**src/rtl/seg7_pkg.sv**
```systemverilog
// Shared constants, state encoding and helpers for the 4-digit 7-segment scan controller.
package seg7_pkg;

  localparam logic [7:0] SEG_BLANK = 8'hFF;
  localparam logic [7:0] DIG_NONE  = 8'h00;

  // Active-low segment patterns, entry n at bits [8n+7:8n]; bit7 (DP) is off in every entry.
  localparam logic [15:0][7:0] SEG_TABLE = {
    8'h8E, 8'h86, 8'hA1, 8'hC6, 8'h83, 8'h88, 8'h90, 8'h80,
    8'hF8, 8'h82, 8'h92, 8'h99, 8'hB0, 8'hA4, 8'hF9, 8'hC0
  };

  typedef enum logic [2:0] {
    ST_IDLE    = 3'd0,
    ST_LOAD    = 3'd1,
    ST_START   = 3'd2,
    ST_WAIT_HI = 3'd3,
    ST_WAIT_LO = 3'd4,
    ST_NEXT    = 3'd5
  } scanState_e;

  // Index of the most-significant nonzero nibble; an all-zero value reports digit 0.
  function automatic logic [1:0] topNibble(input logic [15:0] v);
    logic [1:0] idx;
    idx = 2'd0;
    for (int i = 1; i < 4; i++) begin
      if (v[i*4 +: 4] != 4'h0) idx = 2'(i);
    end
    return idx;
  endfunction

endpackage

```
**src/rtl/seg7_scan_ctrl_if.sv**
```systemverilog
// Bundle between the scan controller, the application registers and the 74HC595 driver.
interface seg7_scan_ctrl_if;

  logic        en_i;
  logic [15:0] value_i;
  logic [3:0]  dp_i;
  logic        drv_busy_i;
  logic [15:0] drv_data_o;
  logic        drv_start_o;
  logic [1:0]  digit_idx_o;
  logic        frame_done_o;

  modport master (
    input  en_i, value_i, dp_i, drv_busy_i,
    output drv_data_o, drv_start_o, digit_idx_o, frame_done_o
  );

  modport slave (
    output en_i, value_i, dp_i, drv_busy_i,
    input  drv_data_o, drv_start_o, digit_idx_o, frame_done_o
  );

endinterface

```
**src/rtl/hex_to_seg7.sv**
```systemverilog
// Combinational hex nibble to active-low segment decoder; a lit decimal point clears bit7.
module hex_to_seg7
  import seg7_pkg::*;
(
  input  logic [3:0] nibble_i,
  input  logic       dp_i,
  output logic [7:0] seg_o
);

  always_comb begin
    seg_o = SEG_TABLE[nibble_i];
    if (dp_i) seg_o[7] = 1'b0;
  end

endmodule

```
**src/rtl/seg7_scan_ctrl.sv**
```systemverilog
// Time-multiplexed scan of a 16-bit hex value over four digits, one frame per slot to the 595 driver.
// Optional build macro LEADING_ZERO_BLANK_EN blanks digits above the most-significant nonzero nibble.
module seg7_scan_ctrl
  import seg7_pkg::*;
#(
  parameter int REFRESH_DIV = 50000,
  parameter int NUM_DIGITS  = 4
) (
  input  logic             clk,
  input  logic             rst_n,
  seg7_scan_ctrl_if.master bus
);

  localparam logic [19:0] PresMax   = 20'(REFRESH_DIV - 1);
  localparam logic [1:0]  LastDigit = 2'(NUM_DIGITS - 1);

  scanState_e  state_q;
  logic [19:0] prescaler_q, prescaler_d;
  logic        slotTick;
  logic        tickPend_q;
  logic        blankXfer_q;
  logic        lit_q;
  logic [1:0]  waitCnt_q;
  logic [1:0]  digitIdx_q;
  logic [15:0] snapValue_q;
  logic [3:0]  snapDp_q;
  logic [15:0] drvData_q;
  logic        drvStart_q;
  logic        frameDone_q;

  logic [15:0] srcValue;
  logic [3:0]  srcDp;
  logic [3:0]  nibble;
  logic        digitDp;
  logic        blankDigit;
  logic [7:0]  decSeg;
  logic [7:0]  frameSeg;
  logic [7:0]  frameDig;

  always_comb begin
    slotTick    = bus.en_i && (prescaler_q == PresMax);
    prescaler_d = prescaler_q + 20'd1;
    if (!bus.en_i || slotTick) prescaler_d = 20'd0;
  end

  // Digit 0 decodes straight from the live inputs because the snapshot is taken in that same LOAD.
  always_comb begin
    srcValue = (digitIdx_q == 2'd0) ? bus.value_i : snapValue_q;
    srcDp    = (digitIdx_q == 2'd0) ? bus.dp_i    : snapDp_q;
    nibble   = srcValue[{digitIdx_q, 2'b00} +: 4];
    digitDp  = srcDp[digitIdx_q];
`ifdef LEADING_ZERO_BLANK_EN
    blankDigit = (digitIdx_q > topNibble(srcValue)) && !digitDp;
`else
    blankDigit = 1'b0;
`endif
    frameSeg = blankDigit ? SEG_BLANK : decSeg;
    frameDig = 8'h01 << digitIdx_q;
  end

  hex_to_seg7 u_dec (
    .nibble_i (nibble),
    .dp_i     (digitDp),
    .seg_o    (decSeg)
  );

  // lit_q remembers that a digit is on the display, so disabling sends exactly one blank frame.
  always_ff @(posedge clk or negedge rst_n) begin
    if (!rst_n) begin
      state_q     <= ST_IDLE;
      prescaler_q <= 20'd0;
      tickPend_q  <= 1'b0;
      blankXfer_q <= 1'b0;
      lit_q       <= 1'b0;
      waitCnt_q   <= 2'd0;
      digitIdx_q  <= 2'd0;
      snapValue_q <= 16'h0000;
      snapDp_q    <= 4'h0;
      drvData_q   <= 16'h0000;
      drvStart_q  <= 1'b0;
      frameDone_q <= 1'b0;
    end else begin
      prescaler_q <= prescaler_d;
      drvStart_q  <= 1'b0;
      frameDone_q <= 1'b0;
      if (!bus.en_i)    tickPend_q <= 1'b0;
      else if (slotTick) tickPend_q <= 1'b1;

      case (state_q)
        ST_IDLE: begin
          if (!bus.en_i && lit_q) begin
            blankXfer_q <= 1'b1;
            state_q     <= ST_LOAD;
          end else if (bus.en_i && tickPend_q) begin
            blankXfer_q <= 1'b0;
            tickPend_q  <= 1'b0;
            state_q     <= ST_LOAD;
          end
        end
        ST_LOAD: begin
          if (blankXfer_q) begin
            drvData_q <= {SEG_BLANK, DIG_NONE};
            lit_q     <= 1'b0;
          end else begin
            drvData_q <= {frameSeg, frameDig};
            lit_q     <= 1'b1;
            if (digitIdx_q == 2'd0) begin
              snapValue_q <= bus.value_i;
              snapDp_q    <= bus.dp_i;
            end
          end
          drvStart_q <= 1'b1;
          state_q    <= ST_START;
        end
        ST_START: begin
          waitCnt_q <= 2'd0;
          state_q   <= ST_WAIT_HI;
        end
        ST_WAIT_HI: begin
          if (bus.drv_busy_i || waitCnt_q == 2'd3) state_q <= ST_WAIT_LO;
          else waitCnt_q <= waitCnt_q + 2'd1;
        end
        ST_WAIT_LO: begin
          if (!bus.drv_busy_i) state_q <= ST_NEXT;
        end
        ST_NEXT: begin
          if (!blankXfer_q && digitIdx_q == LastDigit) frameDone_q <= 1'b1;
          if (blankXfer_q || !bus.en_i) digitIdx_q <= 2'd0;
          else digitIdx_q <= digitIdx_q + 2'd1;
          state_q <= ST_IDLE;
        end
        default: state_q <= ST_IDLE;
      endcase
    end
  end

  assign bus.drv_data_o   = drvData_q;
  assign bus.drv_start_o  = drvStart_q;
  assign bus.digit_idx_o  = digitIdx_q;
  assign bus.frame_done_o = frameDone_q;

endmodule

```
**src/flat_wrapper.sv**
```systemverilog
// flat-port wrapper written by rule: the top's interface ports become plain ports
module seg7_scan_ctrl_flat import seg7_pkg::*;
#(
  parameter int REFRESH_DIV = 50000,
  parameter int NUM_DIGITS  = 4
)
  (clk, rst_n, bus_en_i, bus_value_i, bus_dp_i, bus_drv_busy_i, bus_drv_data_o, bus_drv_start_o, bus_digit_idx_o, bus_frame_done_o);
  seg7_scan_ctrl_if bus_i ();
  input  logic clk;
  input  logic rst_n;
  input wire logic [$bits(bus_i.en_i)-1:0] bus_en_i;
  input wire logic [$bits(bus_i.value_i)-1:0] bus_value_i;
  input wire logic [$bits(bus_i.dp_i)-1:0] bus_dp_i;
  input wire logic [$bits(bus_i.drv_busy_i)-1:0] bus_drv_busy_i;
  output wire logic [$bits(bus_i.drv_data_o)-1:0] bus_drv_data_o;
  output wire logic [$bits(bus_i.drv_start_o)-1:0] bus_drv_start_o;
  output wire logic [$bits(bus_i.digit_idx_o)-1:0] bus_digit_idx_o;
  output wire logic [$bits(bus_i.frame_done_o)-1:0] bus_frame_done_o;
  assign bus_i.en_i = bus_en_i;
  assign bus_i.value_i = bus_value_i;
  assign bus_i.dp_i = bus_dp_i;
  assign bus_i.drv_busy_i = bus_drv_busy_i;
  assign bus_drv_data_o = bus_i.drv_data_o;
  assign bus_drv_start_o = bus_i.drv_start_o;
  assign bus_digit_idx_o = bus_i.digit_idx_o;
  assign bus_frame_done_o = bus_i.frame_done_o;
  seg7_scan_ctrl #(.REFRESH_DIV(REFRESH_DIV), .NUM_DIGITS(NUM_DIGITS)) u_core (.clk(clk), .rst_n(rst_n), .bus(bus_i));
endmodule
```
**config.mk**
```make
export PLATFORM = ihp-sg13g2
export DESIGN_NAME = seg7_scan_ctrl_flat
export DESIGN_NICKNAME = d
export VERILOG_FILES = /design/src/rtl/seg7_pkg.sv /design/src/rtl/seg7_scan_ctrl_if.sv /design/src/rtl/hex_to_seg7.sv /design/src/rtl/seg7_scan_ctrl.sv /design/src/flat_wrapper.sv
export SDC_FILE = /design/constraint.sdc
export NUM_CORES = 1
export LEC_CHECK = 0
export BUFFER_PORTS_ARGS = -buffer_cell sg13g2_buf_2
export CAP_MARGIN = 25
export CORE_MARGIN = 20
export CORE_UTILIZATION = 55
export CTS_BUF_LIST = sg13g2_buf_2
export DETAILED_ROUTE_END_ITERATION = 8
export PLACE_DENSITY = 0.87
export SLEW_MARGIN = 20
export SYNTH_ARGS = -nofsm -noshare
export SYNTH_HDL_FRONTEND = slang
export SYNTH_SLANG_ARGS = --single-unit
```
**constraint.sdc**
```tcl
create_clock -name clk -period 1.8 [get_ports clk]
set_input_delay 0.54 -clock clk [delete_from_list [all_inputs] [get_ports clk]]
set_output_delay 0.54 -clock clk [all_outputs]
set_load 0.05 [all_outputs]
```
Word-level counts from Yosys, hierarchy flattened
Memory sizes are Yosys's and may differ from the RTL's. Index checks and enable logic that the tools add are counted.

$add $sub $neg: 3. Multiply operators: 0. Divide/modulo/power cells: 0. Order comparisons: 2. Equality and inequality tests: 12. Shift operators: 2. Mux-type cells: 27. Bitwise logic cells: 1. Reduce and logical (&&, ||, !) cells: 17.

Operators by type and width (count): 16-bit two-way mux (2); 20-bit by 1-bit adder with 20-bit output (second input constant) (1); 20-bit by 16-bit == test with 1-bit output (second input constant) (1); 20-bit two-way mux (1); 16-bit by 5-bit variable part select with 4-bit output (1); 3-bit one-hot mux with 5 select lines (1); 1-bit two-way mux (13); 3-bit two-way mux (4); 8-bit two-way mux (1); 1-bit by 2-bit << shifter with 8-bit output (first input constant) (1); 3-bit by 2-bit == test with 1-bit output (second input constant) (2); 3-bit == test (second input constant) (2); 2-bit AND reduction (3); 4-bit by 5-bit less-than comparator with 1-bit output (second input constant) (1); 2-bit by 1-bit adder with 2-bit output (second input constant) (2); 2-bit == test (second input constant) (2); 1-bit logical AND (4); 2-bit two-way mux (2); 4-bit two-way mux (1); 2-bit != test (second input constant) (2); 2-bit one-hot mux with 2 select lines (1); 2-bit nonzero test (2); 3-bit by 1-bit == test with 1-bit output (second input constant) (1); 3-bit zero test (1); 9 further kinds (12).

Register bits: 68. Bits in latches: 0. Bits in writable memories: 0. Bits in read-only memories: 128. Input port bits: 24. Word-level logic and storage cells: 77. Memories kept: 1.

Memory list: (name not given) (depth 16, bits a word 8, rd ports 1, clocked after memory_dff 0, write ports 0, RTL line hex_to_seg7.sv:11) `seg_o = SEG_TABLE[nibble_i];`.

Depth between registers and ports, before layout
Gate-level depths: netlist (run 1).

Depth in word-level cells: 7. Mapped depth: 9. Depth with buffers taken out: 6.

Hierarchy
Synthesis (run 1) repeated with hierarchy kept, for this count alone.

Cells, all modules: 298. Area, all modules: 5493.9 um^2.

By module, submodules not included: seg7_scan_ctrl (times used 1, cells an instance 260, area each 5071.2 um^2, seq. area each 2890.3 um^2); hex_to_seg7 (times used 1, cells an instance 38, area each 422.7 um^2, seq. area each 0.0 um^2).

Worst setup path after synthesis (run 1)
No wires, ideal clock.

Path kind: register -> register. Start: reg u_core.digitIdx_q[1], in the netlist u_core.bus.digit_idx_o[1]. End: reg u_core.drvData_q[14], in the netlist u_core.bus.drv_data_o[14]. Setup time: 0.126 ns. Arrival time: 1.299 ns. Data required time: 1.674 ns. Path slack: 0.375 ns. Cell stages (with the launch flop): 7. Clock period less this slack: 1.425 ns. Cell sequence: dfrbpq_1 > buf_2 > mux4_1 > and2_1 > a21o_1 > a221oi_1 > a21oi_1.

Cells in the longest elaborated chain, start to end: 6.

Ends and longest elaborated chain: from (decl) (RTL line seg7_scan_ctrl.sv:24) `logic [1:0] digitIdx_q;`; from (signal assigned) (RTL line seg7_scan_ctrl.sv:129) `else digitIdx_q <= digitIdx_q + 2'd1;`; 2-bit zero test (RTL line seg7_scan_ctrl.sv:48) `srcValue = (digitIdx_q == 2'd0) ? bus.value_i : snapValue_q;`; 16-bit two-way mux; 16-bit by 5-bit variable part select with 4-bit output * (RTL line seg7_scan_ctrl.sv:50) `nibble = srcValue[{digitIdx_q, 2'b00} +: 4];`; memory read 16 x 8 bit *; 8-bit two-way mux (not written as such) * (RTL line hex_to_seg7.sv:11); 16-bit two-way mux * (RTL line seg7_scan_ctrl.sv:101) `if (blankXfer_q) begin`; to (signal assigned) (RTL line seg7_scan_ctrl.sv:102) `drvData_q <= {SEG_BLANK, DIG_NONE};`; to (signal assigned) (RTL line seg7_scan_ctrl.sv:105) `drvData_q <= {frameSeg, frameDig};`; to (decl) (RTL line seg7_scan_ctrl.sv:27) `logic [15:0] drvData_q;`.

Mark *: on every way between the ends. The rest lies on a longest branch, timed or not. The select of a mux whose other input is x is not followed. A chain may end at the register's enable or synchronous reset.

Final worst setup path (run 1)
Start: reg u_core.digitIdx_q[0], in the netlist u_core.bus.digit_idx_o[0]. End: out bus_digit_idx_o[0].

RTL lines: to (decl) (RTL line flat_wrapper.sv:17) `output wire logic [$bits(bus_i.digit_idx_o)-1:0] bus_digit_idx_o;`.

No word-level cell between the ends.

==> results.sh, run 1 <==
export IMPL_status="finished, violations left"
export IMPL_violations="fanout limit"
export IMPL_cts_hold_buf=0
export IMPL_ctsRootBufferMaster="buf_2"
export IMPL_relSlewSlack_pct=85.80
export IMPL_grt_overflow=0
export IMPL_drt_iter0_markers=155
export IMPL_switchingPower_mw=1.296
export IMPL_reg2reg_from="u_core.prescaler_q[0]"
export IMPL_swShare_pct=29.46
export IMPL_power_frac_comb_pct=32.0
export IMPL_crit_slowest_cell="dfrbpq_1"
export IMPL_grt_use_metal3_pct=10.32
export IMPL_use_metal2_pct=16.75
export IMPL_worstSetupStartpoint="u_core.bus.digit_idx_o[0]"
export IMPL_setup_tns_final_ps=0
export IMPL_antenna_cells=0
export IMPL_via_per_inst=6.274
export IMPL_fin_util_pct=65.53
export IMPL_cts_tree="done"
export IMPL_grt_pass1_wl_um=13230
export IMPL_cts_buffer_depth=2
export IMPL_htree_levels=4
export IMPL_antenna_found_initial=0
export IMPL_timing_hold_ws_ps=289.7
export IMPL_p_clk_share_pct=10.8
export IMPL_route_final_wire_length_um=8359
export IMPL_fin_nets=360
export IMPL_rsz0062_at_grt="false"
export IMPL_busiest_layer="Metal2"
export IMPL_synthToLayoutAreaGrowth_pct=11.54
export IMPL_fanout_violations=1
export IMPL_worstSetupStartpointType="flip-flop"
export IMPL_fillers=422
export IMPL_hpwl_um=6496
export IMPL_cts_buffers=17
export IMPL_hold_path_startpoint="u_core.bus.drv_data_o[3]"
export IMPL_path_clk_slew_ps=50
export IMPL_fmaxAchievable_mhz=645.4
export IMPL_seqCellArea_sq_mm=0.002890
export IMPL_multiInputGateArea_sq_mm=0.002014
export IMPL_hold_violations=0
export IMPL_grt_pass1_vias=2179
export IMPL_powerDensity_mw_per_mm2=767.0
export IMPL_intPower_mw=3.103
export IMPL_path_class="reg2out"
export IMPL_rows=24
export IMPL_gp_congestion=0.5084
export IMPL_endpoint_kind="output port"
export IMPL_cp_num_buf_inv=2
export IMPL_drive_gt1_share_pct=18.58
export IMPL_metal3_length_um=3663
export IMPL_arrival_ps=1010
export IMPL_post_cts_resize_count=0
export IMPL_start_util_pct=58.75
export IMPL_fin_crit_sh_pct=86.08
export IMPL_p_leak_nw=218.7
export IMPL_crit_required_ps=1260
export IMPL_core_area_sq_mm=0.008753
export IMPL_avgSynthCellArea_sq_um=19.33
export IMPL_n_tap_cell=0
export IMPL_port_buffers=39
export IMPL_ys_warn_count=1
export IMPL_worstHoldPathType="reg2reg"
export IMPL_critical_path_top_delay_family="buffers and inverters"
export IMPL_track_usage_pct=6.635
export IMPL_slowest_delay_ps=290
export IMPL_seq_power_share_pct=57.2
export IMPL_cap_violations=0
export IMPL_cp_cell_sequence="buf_1, buf_2"
export IMPL_wl_per_cell_um=24.66
export IMPL_worst_slew_pin_slew_ps=356.1
export IMPL_netlist_cell_type_count=31
export IMPL_ant_nets=0
export IMPL_ys_seq_area_share_pct=56.21
export IMPL_wl_metal2_um=4357
export IMPL_period_needed_ps=1549
export IMPL_drt_first_pass_iters=4
export IMPL_postCtsSetupRepairBufs=0
export IMPL_die_x_um=136.7
export IMPL_grt_max_degree=17
export IMPL_die_h_um=136.7
export IMPL_io_pins=44
export IMPL_worstPathMaxFanout=8
export IMPL_irDropWorstVdd_mv=4.380
export IMPL_dr_wl_metal4_um=323
export IMPL_die_area_sq_mm=0.01868
export IMPL_fin_worst_skew_ps=7.712
export IMPL_synth_area_sq_mm=0.005142
export IMPL_clk_latency_ps=320
export IMPL_grt_use_metal4_pct=0.2557
export IMPL_ys_flop_type="dfrbpq_1"
export IMPL_setup_viol=0
export IMPL_cts_sinks=59
export IMPL_slew_viol_final=0
export IMPL_syn_inst=266
export IMPL_via_count=2127
export IMPL_drc=0
export IMPL_ys_ff_latch=59
## power by group through the flow
stage                     clock (mW)  combinational, mW  sequential, mW
final                          0.475               1.41            2.52
after global routing           0.541               1.52            2.55
after CTS                      0.489               1.41            2.52
after detailed placement           0               1.40            2.55
after global placement             0               1.36            2.53
after floorplan                    0              0.866            2.72
## final timing paths
check                      slack [ps]  depth (start not counted)                  endpoint
min in group asynchronous         460                          1              u_core.lit_q
hold / removal                    290                          2  u_core.bus.drv_data_o[3]
hold reg to reg                   290                          2  u_core.bus.drv_data_o[3]
max in group asynchronous         910                          3  u_core.bus.drv_data_o[0]
setup / recovery                  250                          2        bus_digit_idx_o[0]
setup reg to reg                  260                          6    u_core.prescaler_q[11]
## sequential cells by signal, indices dropped and copies added (netlist names), 2 cells and up
register                count
u_core.prescaler_q         20
u_core.snapValue_q         12
u_core.snapDp_q             3
u_core.state_q              3
u_core.bus.digit_idx_o      2
u_core.waitCnt_q            2
u_core.bus.drv_data_o      12
## cell type report
cell class | count | share of cell area [%]
sequential | 59 | 50.40
multi-input combinational | 175 | 35.12
inverter | 19 | 1.898
tie | 4 | 0.5062
timing repair buffer | 60 | 8.921
clock buffer | 17 | 2.689
clock inverter | 5 | 0.4745
## per-stage QoR
stage / cell area [sq um] / worst slack [ps] / power, mW / std cells
global placement: 5554 / 297.7 / 3.889 / 317
CTS: 5735 / 240.1 / 4.422 / 339
global route: 5735 / 130.3 / 4.614 / 339
floorplan: 5164 / 375.0 / 3.586 / 269
detailed placement: 5554 / 222.8 / 3.952 / 317
finish: 5735 / 250.5 / 4.399 / 339
## cell usage after synthesis, drive strengths merged (2+ instances only)
| library cell | n | area, sq um |
|---|---|---|
| a21oi | 18 | 163.3 |
| mux4 | 5 | 190.5 |
| nor4 | 6 | 76.20 |
| nand3 | 6 | 54.43 |
| dfrbpq | 59 | 2890 |
| nor2 | 32 | 232.2 |
| xnor2 | 5 | 72.58 |
| a221oi | 4 | 58.06 |
| nand2b | 6 | 59.88 |
| a21o | 7 | 88.91 |
| inv | 19 | 108.9 |
| mux2 | 16 | 290.3 |
| a22oi | 6 | 65.09 |
| nor2b | 7 | 63.50 |
| o21ai | 6 | 54.43 |
| nor3 | 8 | 79.83 |
| nand2 | 15 | 108.9 |
| nand4 | 7 | 76.20 |
| and2 | 3 | 27.22 |
| xor2 | 15 | 217.7 |
| buf | 12 | 121.6 |
| nand3b | 2 | 25.40 |
## tightest hold or removal path, delay by kind of cell, from the launching register on
kind,cells,cell delay (ps)
AOI/OAI and AO/OA,1,40
DFF,1,190
and+or+nand+nor,1,40
## cells in the final DEF, fill, tap and decap left out, types with 2 or more instances in the layout
cell,n
a21o_1,7
a21oi_1,18
a221oi_1,4
a22oi_1,6
and2_1,3
buf_1,18
buf_2,59
dfrbpq_1,59
inv_1,23
mux2_1,16
mux4_1,5
nand2_1,15
nand2b_1,5
nand3_1,6
nand3b_1,2
nand4_1,7
nor2_1,32
nor2b_1,7
nor3_1,7
nor4_1,5
o21ai_1,6
tielo,4
xnor2_1,5
xor2_1,15
## metal layers
layer	share of wire, %	vias up
Metal1	-	1097
Metal2	52	964
Metal3	44	64
Metal4	3.9	2
Metal5	0.18	-
## cells by family after synthesis
group           count (synthesis)  share of synthesized area (%)
compound gates                 41                          8.359
xor+xnor                       20                          5.646
buf+inv                        31                          4.481
flops                          59                          56.21
mux                            21                          9.351
other cells                     1                         0.1411
simple gates                   93                          15.81
Note: power is estimated with default switching activity, not from simulation.
==> inputs of run 2 (changes only) <==
--- a/config.mk
+++ b/config.mk
@@ -11,7 +11,7 @@
 export CORE_UTILIZATION = 55
 export CTS_BUF_LIST = sg13g2_buf_2
 export DETAILED_ROUTE_END_ITERATION = 8
-export PLACE_DENSITY = 0.87
+export PLACE_DENSITY_LB_ADDON = 0.25
 export SLEW_MARGIN = 20
 export SYNTH_ARGS = -nofsm -noshare
 export SYNTH_HDL_FRONTEND = slang
==> run 2 against run 1 <==
Effect of this change: combinational power about the same; count of clock-buffer cells in the layout unchanged; total power decreased by 0.68%; the run still ends with fanout limit unresolved; core utilization about the same.
==> results.sh, run 2 (synthesis gave the netlist of run 1 again) <==
export IMPL_status="finished, violations left"
export IMPL_violations="fanout limit"
export IMPL_wl_metal2_um=4213
export IMPL_grt_pass1_wl_um=13070
export IMPL_path_class="reg2reg"
export IMPL_io_pins=44
export IMPL_powerDensity_mw_per_mm2=761.3
export IMPL_via_per_inst=5.871
export IMPL_rows=24
export IMPL_dp_cells=318
export IMPL_die_h_um=136.7
export IMPL_fanout_violations=1
export IMPL_cts_sinks=59
export IMPL_worstHoldPathType="reg2reg"
export IMPL_intPower_mw=3.103
export IMPL_fin_area_sq_mm=0.005739
export IMPL_instances_no_fill=340
export IMPL_slew_viol_final=0
export IMPL_place_area_sq_mm=0.005558
export IMPL_layout_common_cells="59 x dfrbpq_1, 57 x buf_2, 32 x nor2_1, 23 x inv_1, 21 x buf_1"
export IMPL_cts_buffer_depth=2
export IMPL_p_leak_nw=212.8
export IMPL_htree_levels=4
export IMPL_fin_worst_skew_ps=6.345
export IMPL_drc=0
export IMPL_crit_required_ps=2000
export IMPL_die_x_um=136.7
export IMPL_route_final_wire_length_um=8024
export IMPL_hold_violations=0
export IMPL_drt_first_pass_iters=4
export IMPL_start_util_pct=58.75
export IMPL_path_clk_slew_ps=50
export IMPL_port_buffers=39
export IMPL_ctsRootBufferMaster="buf_2"
export IMPL_postCtsSetupRepairBufs=0
export IMPL_worst_slew_pin_slew_ps=311.5
export IMPL_cap_violations=0
export IMPL_n_tap_cell=0
export IMPL_drive_gt1_share_pct=17.94
export IMPL_routed_top_layer="Metal4"
export IMPL_power_frac_comb_pct=31.7
export IMPL_worstPathMaxFanout=8
export IMPL_fmaxAchievable_mhz=688.4
export IMPL_relSlewSlack_pct=87.57
export IMPL_irDropWorstVdd_mv=4.339
export IMPL_die_area_sq_mm=0.01868
export IMPL_clk_latency_ps=320
export IMPL_grt_max_degree=17
export IMPL_grt_overflow=0
export IMPL_metal3_length_um=3670
export IMPL_antenna_cells=0
export IMPL_place_ws_ps=97.48
export IMPL_timing_hold_ws_ps=291.3
export IMPL_gp_congestion=0.5146
export IMPL_fin_crit_sh_pct=80.70
export IMPL_worst_slack_ps=347.4
export IMPL_seq_power_share_pct=57.6
export IMPL_track_usage_pct=6.568
export IMPL_cts_hold_buf=0
export IMPL_fin_nets=361
export IMPL_fin_util_pct=65.57
export IMPL_post_cts_resize_count=0
export IMPL_cp_cell_sequence="nand4_1, buf_1, nor4_1, nand4_1, nand2_1, buf_1, nor2_1"
export IMPL_switchingPower_mw=1.266
export IMPL_hpwl_um=6288
export IMPL_crit_slowest_cell="dfrbpq_1"
export IMPL_largest_register_ffs=20
export IMPL_antenna_found_initial=0
export IMPL_slowest_delay_ps=240
export IMPL_wl_per_cell_um=23.60
export IMPL_setup_viol=0
export IMPL_via_count=1996
export IMPL_worstSetupStartpointType="flip-flop"
export IMPL_largest_register="u_core.prescaler_q"
export IMPL_core_area_sq_mm=0.008753
export IMPL_power_total_mw=4.369
export IMPL_endpoint_kind="flip-flop"
export IMPL_swShare_pct=28.98
export IMPL_p_clk_share_pct=10.8
export IMPL_grt_pass1_vias=2151
export IMPL_drt_iter0_markers=76
export IMPL_setup_tns_final_ps=0
export IMPL_final_common_cell="dfrbpq_1"
export IMPL_period_needed_ps=1453
export IMPL_cts_tree="done"
export IMPL_cp_num_buf_inv=2
export IMPL_cts_buffers=17
export IMPL_dr_wl_metal4_um=140
export IMPL_arrival_ps=1650
export IMPL_rsz0062_at_grt="false"
export IMPL_ant_nets=0
export IMPL_critical_path_top_delay_family="simple AND/OR/NAND/NOR gates"
export IMPL_synthToLayoutAreaGrowth_pct=11.61
-- run 2: worst reg2reg max path: stages, from the launching register on --
cell and delay, ps:
dfrbpq_1 240, nand4_1 120, buf_1 170, nor4_1 150, nand4_1 190, nand2_1 190
buf_1 190, nor2_1 70
-- run 2: metal layers --
metal / vias to the layer above / track usage, %
Metal5: - / 0
Metal4: 0 / 0.2301
Metal3: 14 / 10.59
Metal2: 874 / 16.11
Metal1: 1108 / -
-- run 2: final cells by class --
type                            instances  area [sq um]
Fill cell                             443          3014
Sequential cell                        59          2890
Multi-Input combinational cell        175          2014
Timing Repair Buffer                   61         515.3
Clock buffer                           17         154.2
Inverter                               19         108.9
Tie cell                                4         29.03
Clock inverter                          5         27.22
-- run 2: path summary, 6_finish.rpt --
path / start / end / slack [ps] / cells past startpoint
max reg2reg: u_core.prescaler_q[0] / u_core.prescaler_q[6] / 350 / 7
max: u_core.prescaler_q[0] / u_core.prescaler_q[6] / 350 / 7
min reg2reg: u_core.bus.drv_data_o[8] / u_core.bus.drv_data_o[8] / 290 / 2
max in group asynchronous: rst_n / u_core.prescaler_q[12] / 910 / 3
min in group asynchronous: rst_n / u_core.snapValue_q[8] / 560 / 2
min: u_core.bus.drv_data_o[8] / u_core.bus.drv_data_o[8] / 290 / 2
-- run 2: power by group through the flow --
stage | sequential (mW) | clock, mW | combinational, mW
5_1_grt | 2.55 | 0.543 | 1.53
3_3_place_gp | 2.54 | 0 | 1.36
4_1_cts | 2.52 | 0.481 | 1.40
3_5_place_dp | 2.55 | 0 | 1.40
6_report | 2.51 | 0.471 | 1.38
2_1_floorplan | 2.72 | 0 | 0.866
==> inputs of run 3 (changes only) <==
--- a/config.mk
+++ b/config.mk
@@ -5,10 +5,11 @@
 export SDC_FILE = /design/constraint.sdc
 export NUM_CORES = 1
 export LEC_CHECK = 0
+export ABC_AREA = 1
 export BUFFER_PORTS_ARGS = -buffer_cell sg13g2_buf_2
 export CAP_MARGIN = 25
 export CORE_MARGIN = 20
-export CORE_UTILIZATION = 55
+export CORE_UTILIZATION = 52
 export CTS_BUF_LIST = sg13g2_buf_2
 export DETAILED_ROUTE_END_ITERATION = 8
 export PLACE_DENSITY_LB_ADDON = 0.25
==> constraint.sdc (replaced) <==
create_clock -name clk -period 1.2 [get_ports clk]
set_input_delay 0.36 -clock clk [delete_from_list [all_inputs] [get_ports clk]]
set_output_delay 0.36 -clock clk [all_outputs]
set_load 0.05 [all_outputs]
==> run 3 against run 2 <==
Effect of this change: the run ends with fanout limit, setup timing unresolved; maximum frequency down 0.87%; sequential power up 14%; die area is 2.5% higher; sequential cell count unchanged; sequential share of layout area down 7.1 points; synthesized cell count up 15%; combinational power is 20% lower; synthesized area is 2.1% lower; critical endpoint is now u_core.prescaler_q[16]; largest power group unchanged.
==> results.sh, run 3 <==
export IMPL_status="finished, violations left"
export IMPL_violations="fanout limit, setup timing"
export IMPL_hold_violations=0
export IMPL_crit_slowest_cell="dfrbpq_1"
export IMPL_grt_max_degree=17
export IMPL_final_common_cell="buf_2"
export IMPL_gp_congestion=0.5174
export IMPL_fin_crit_sh_pct=122.1
export IMPL_rows=25
export IMPL_worstHoldPathType="in2reg"
export IMPL_fillers=421
export IMPL_irDropWorstVdd_mv=6.932
export IMPL_worstPathMaxFanout=2
export IMPL_netlist_cell_type_count=26
export IMPL_via_count=2605
export IMPL_drc=0
export IMPL_path_common_cell="nor3_2"
export IMPL_core_area_sq_mm=0.009253
export IMPL_antenna_cells=0
export IMPL_start_util_pct=54.41
export IMPL_yosys_top_cells_count="59 x dfrbpq_1, 49 x inv_1, 41 x nor2_1"
export IMPL_grt_overflow=0
export IMPL_slowest_delay_ps=190
export IMPL_drt_first_pass_iters=4
export IMPL_ant_nets=0
export IMPL_instances_no_fill=461
export IMPL_n_tap_cell=0
export IMPL_layout_common_cells="75 x buf_2, 68 x buf_1, 56 x dfrbpq_1, 43 x inv_1, 29 x nand2_1"
export IMPL_cts_buffer_depth=2
export IMPL_syn_inst=306
export IMPL_reg2reg_slack_ps=-270
export IMPL_synth_top_cell_by_area="dfrbpq_1"
export IMPL_path_clk_slew_ps=70
export IMPL_htree_levels=4
export IMPL_path_class="reg2reg"
export IMPL_worst_slew_pin_slew_ps=221.5
export IMPL_fin_worst_skew_ps=19.33
export IMPL_place_ws_ps=-207.0
export IMPL_grt_pass1_vias=2611
export IMPL_ys_seq_area_share_pct=57.41
export IMPL_synth_area_leaders="dfrbpq_1 57%, nor2_1 5.9%, mux2_1 5.4%"
export IMPL_avgSynthCellArea_sq_um=16.45
export IMPL_die_h_um=138.4
export IMPL_netlist_area_leader_share_pct=57.41
export IMPL_grt_pass1_wl_um=15340
export IMPL_port_buffers=39
export IMPL_critical_path_top_delay_family="simple AND/OR/NAND/NOR gates"
export IMPL_endpoint_kind="flip-flop"
export IMPL_fmaxAchievable_mhz=682.4
export IMPL_period_needed_ps=1465
export IMPL_cts_tree="done"
export IMPL_ys_warn_count=1
export IMPL_slew_viol_final=0
export IMPL_largest_register_ffs=20
export IMPL_synthToLayoutAreaGrowth_pct=32.79
export IMPL_arrival_ps=1670
export IMPL_largest_register="u_core.prescaler_q"
export IMPL_hpwl_um=6907
export IMPL_via_per_inst=5.651
export IMPL_io_pins=44
export IMPL_wl_per_cell_um=22.04
export IMPL_worst_slack_ps=-265.3
export IMPL_dp_cells=400
export IMPL_drt_iter0_markers=262
export IMPL_fanout_violations=1
export IMPL_power_total_mw=4.896
export IMPL_track_usage_pct=7.111
export IMPL_setup_viol=18
export IMPL_cts_sinks=59
export IMPL_ctsRootBufferMaster="buf_2"
export IMPL_route_final_wire_length_um=10160
export IMPL_clk_latency_ps=330
export IMPL_p_leak_nw=203.5
export IMPL_synth_area_sq_mm=0.005035
export IMPL_crit_required_ps=1410
export IMPL_ys_ff_latch=59
export IMPL_rsz0062_at_grt="true"
export IMPL_cap_violations=0
export IMPL_relSlewSlack_pct=91.16
export IMPL_synth_most_common_cell="dfrbpq_1"
export IMPL_ys_flop_type="dfrbpq_1"
export IMPL_fin_nets=473
export IMPL_worstSetupStartpointType="flip-flop"
export IMPL_cp_num_buf_inv=1
export IMPL_drive_gt1_share_pct=31.67
export IMPL_powerDensity_mw_per_mm2=732.2
export IMPL_cp_cell_sequence="nand3_1, nor3_2, nand4_1, nor3_2, nand4_1, buf_2, nor2_2, nand2_2, nor2b_2, nor2_2, nor3_2"
export IMPL_die_x_um=138.4
export IMPL_die_area_sq_mm=0.01915
export IMPL_antenna_found_initial=0
export IMPL_cts_buffers=17
-- run 3: changes by cell type after synthesis, moves of 5 or more --
cell	previous run	this run
o21ai_1	6	14
mux4_1	5	0
xor2_1	15	0
a21oi_1	18	11
inv_1	18	49
nor3_1	7	25
nand2_1	15	33
nor2_1	32	41
xnor2_1	5	0
-- run 3: cell families after synthesis --
group	share of synthesized area [%]
buffers and inverters	6.487
AO/OA/AOI/OAI	7.705
flip-flops	57.41
multiplexers	5.406
AND/OR/NAND/NOR	22.85
other	0.1442
-- run 3: stage by stage --
stage | util [%] | area, sq um | TNS, ps | hold WS, ps
6_report | 72.25 | 6686 | -2213 | 229.6
4_1_cts | 69.00 | 6385 | -979.6 | 211.3
3_5_place_dp | 63.43 | 5870 | -3207 | 289.0
5_1_grt | 72.25 | 6686 | -4354 | 169.8
2_1_floorplan | - | 5098 | -1381 | 246.6
3_3_place_gp | 63.43 | 5870 | -2612 | 283.8
-- run 3: timing repair --
action,in CTS,in global routing
pin swaps,19,18
setup buffers,36,17
gates resized for setup,27,46
gates cloned,0,0
hold buffers,0,0
hold endpoints to repair,0,0
setup endpoints to repair,24,30
-- run 3: path summary, 6_finish.rpt --
kind / from / depth (start not counted) / end
setup / recovery: u_core.prescaler_q[1] / 11 / u_core.prescaler_q[16]
hold / removal: bus_value_i[12] / 2 / u_core.snapValue_q[12]
setup reg to reg: u_core.prescaler_q[1] / 11 / u_core.prescaler_q[16]
hold reg to reg: u_core.bus.drv_data_o[9] / 2 / u_core.bus.drv_data_o[9]
max in group asynchronous: rst_n / 3 / u_core.prescaler_q[5]
min in group asynchronous: rst_n / 2 / u_core.prescaler_q[14]
-- run 3: cell type report --
| cell class | instances | area, sq um | area share [%] |
|---|---|---|---|
| clock buffer | 26 | 235.9 | 3.528 |
| sequential | 59 | 2896 | 43.31 |
| inverter | 49 | 308.4 | 4.613 |
| clock inverter | 5 | 27.22 | 0.4071 |
| tie | 4 | 29.03 | 0.4342 |
| timing repair buffer | 129 | 1194 | 17.86 |
| multi-input combinational | 189 | 1996 | 29.85 |
-- run 3: per-layer routing --
metal | GRT usage (%) | up-vias | routed length, um
Metal1 | - | 1353 | -
Metal2 | 18.38 | 1187 | 5630
Metal3 | 10.98 | 65 | 4160
Metal4 | 0 | 0 | 368
Metal5 | 0 | - | 0
-- run 3: where the power goes --
group,switching (mW),total [mW],internal (mW)
clock,0.485,0.913,0.429
combinational,0.680,1.11,0.430
sequential,0.0767,2.87,2.80
total,1.24,4.90,3.65
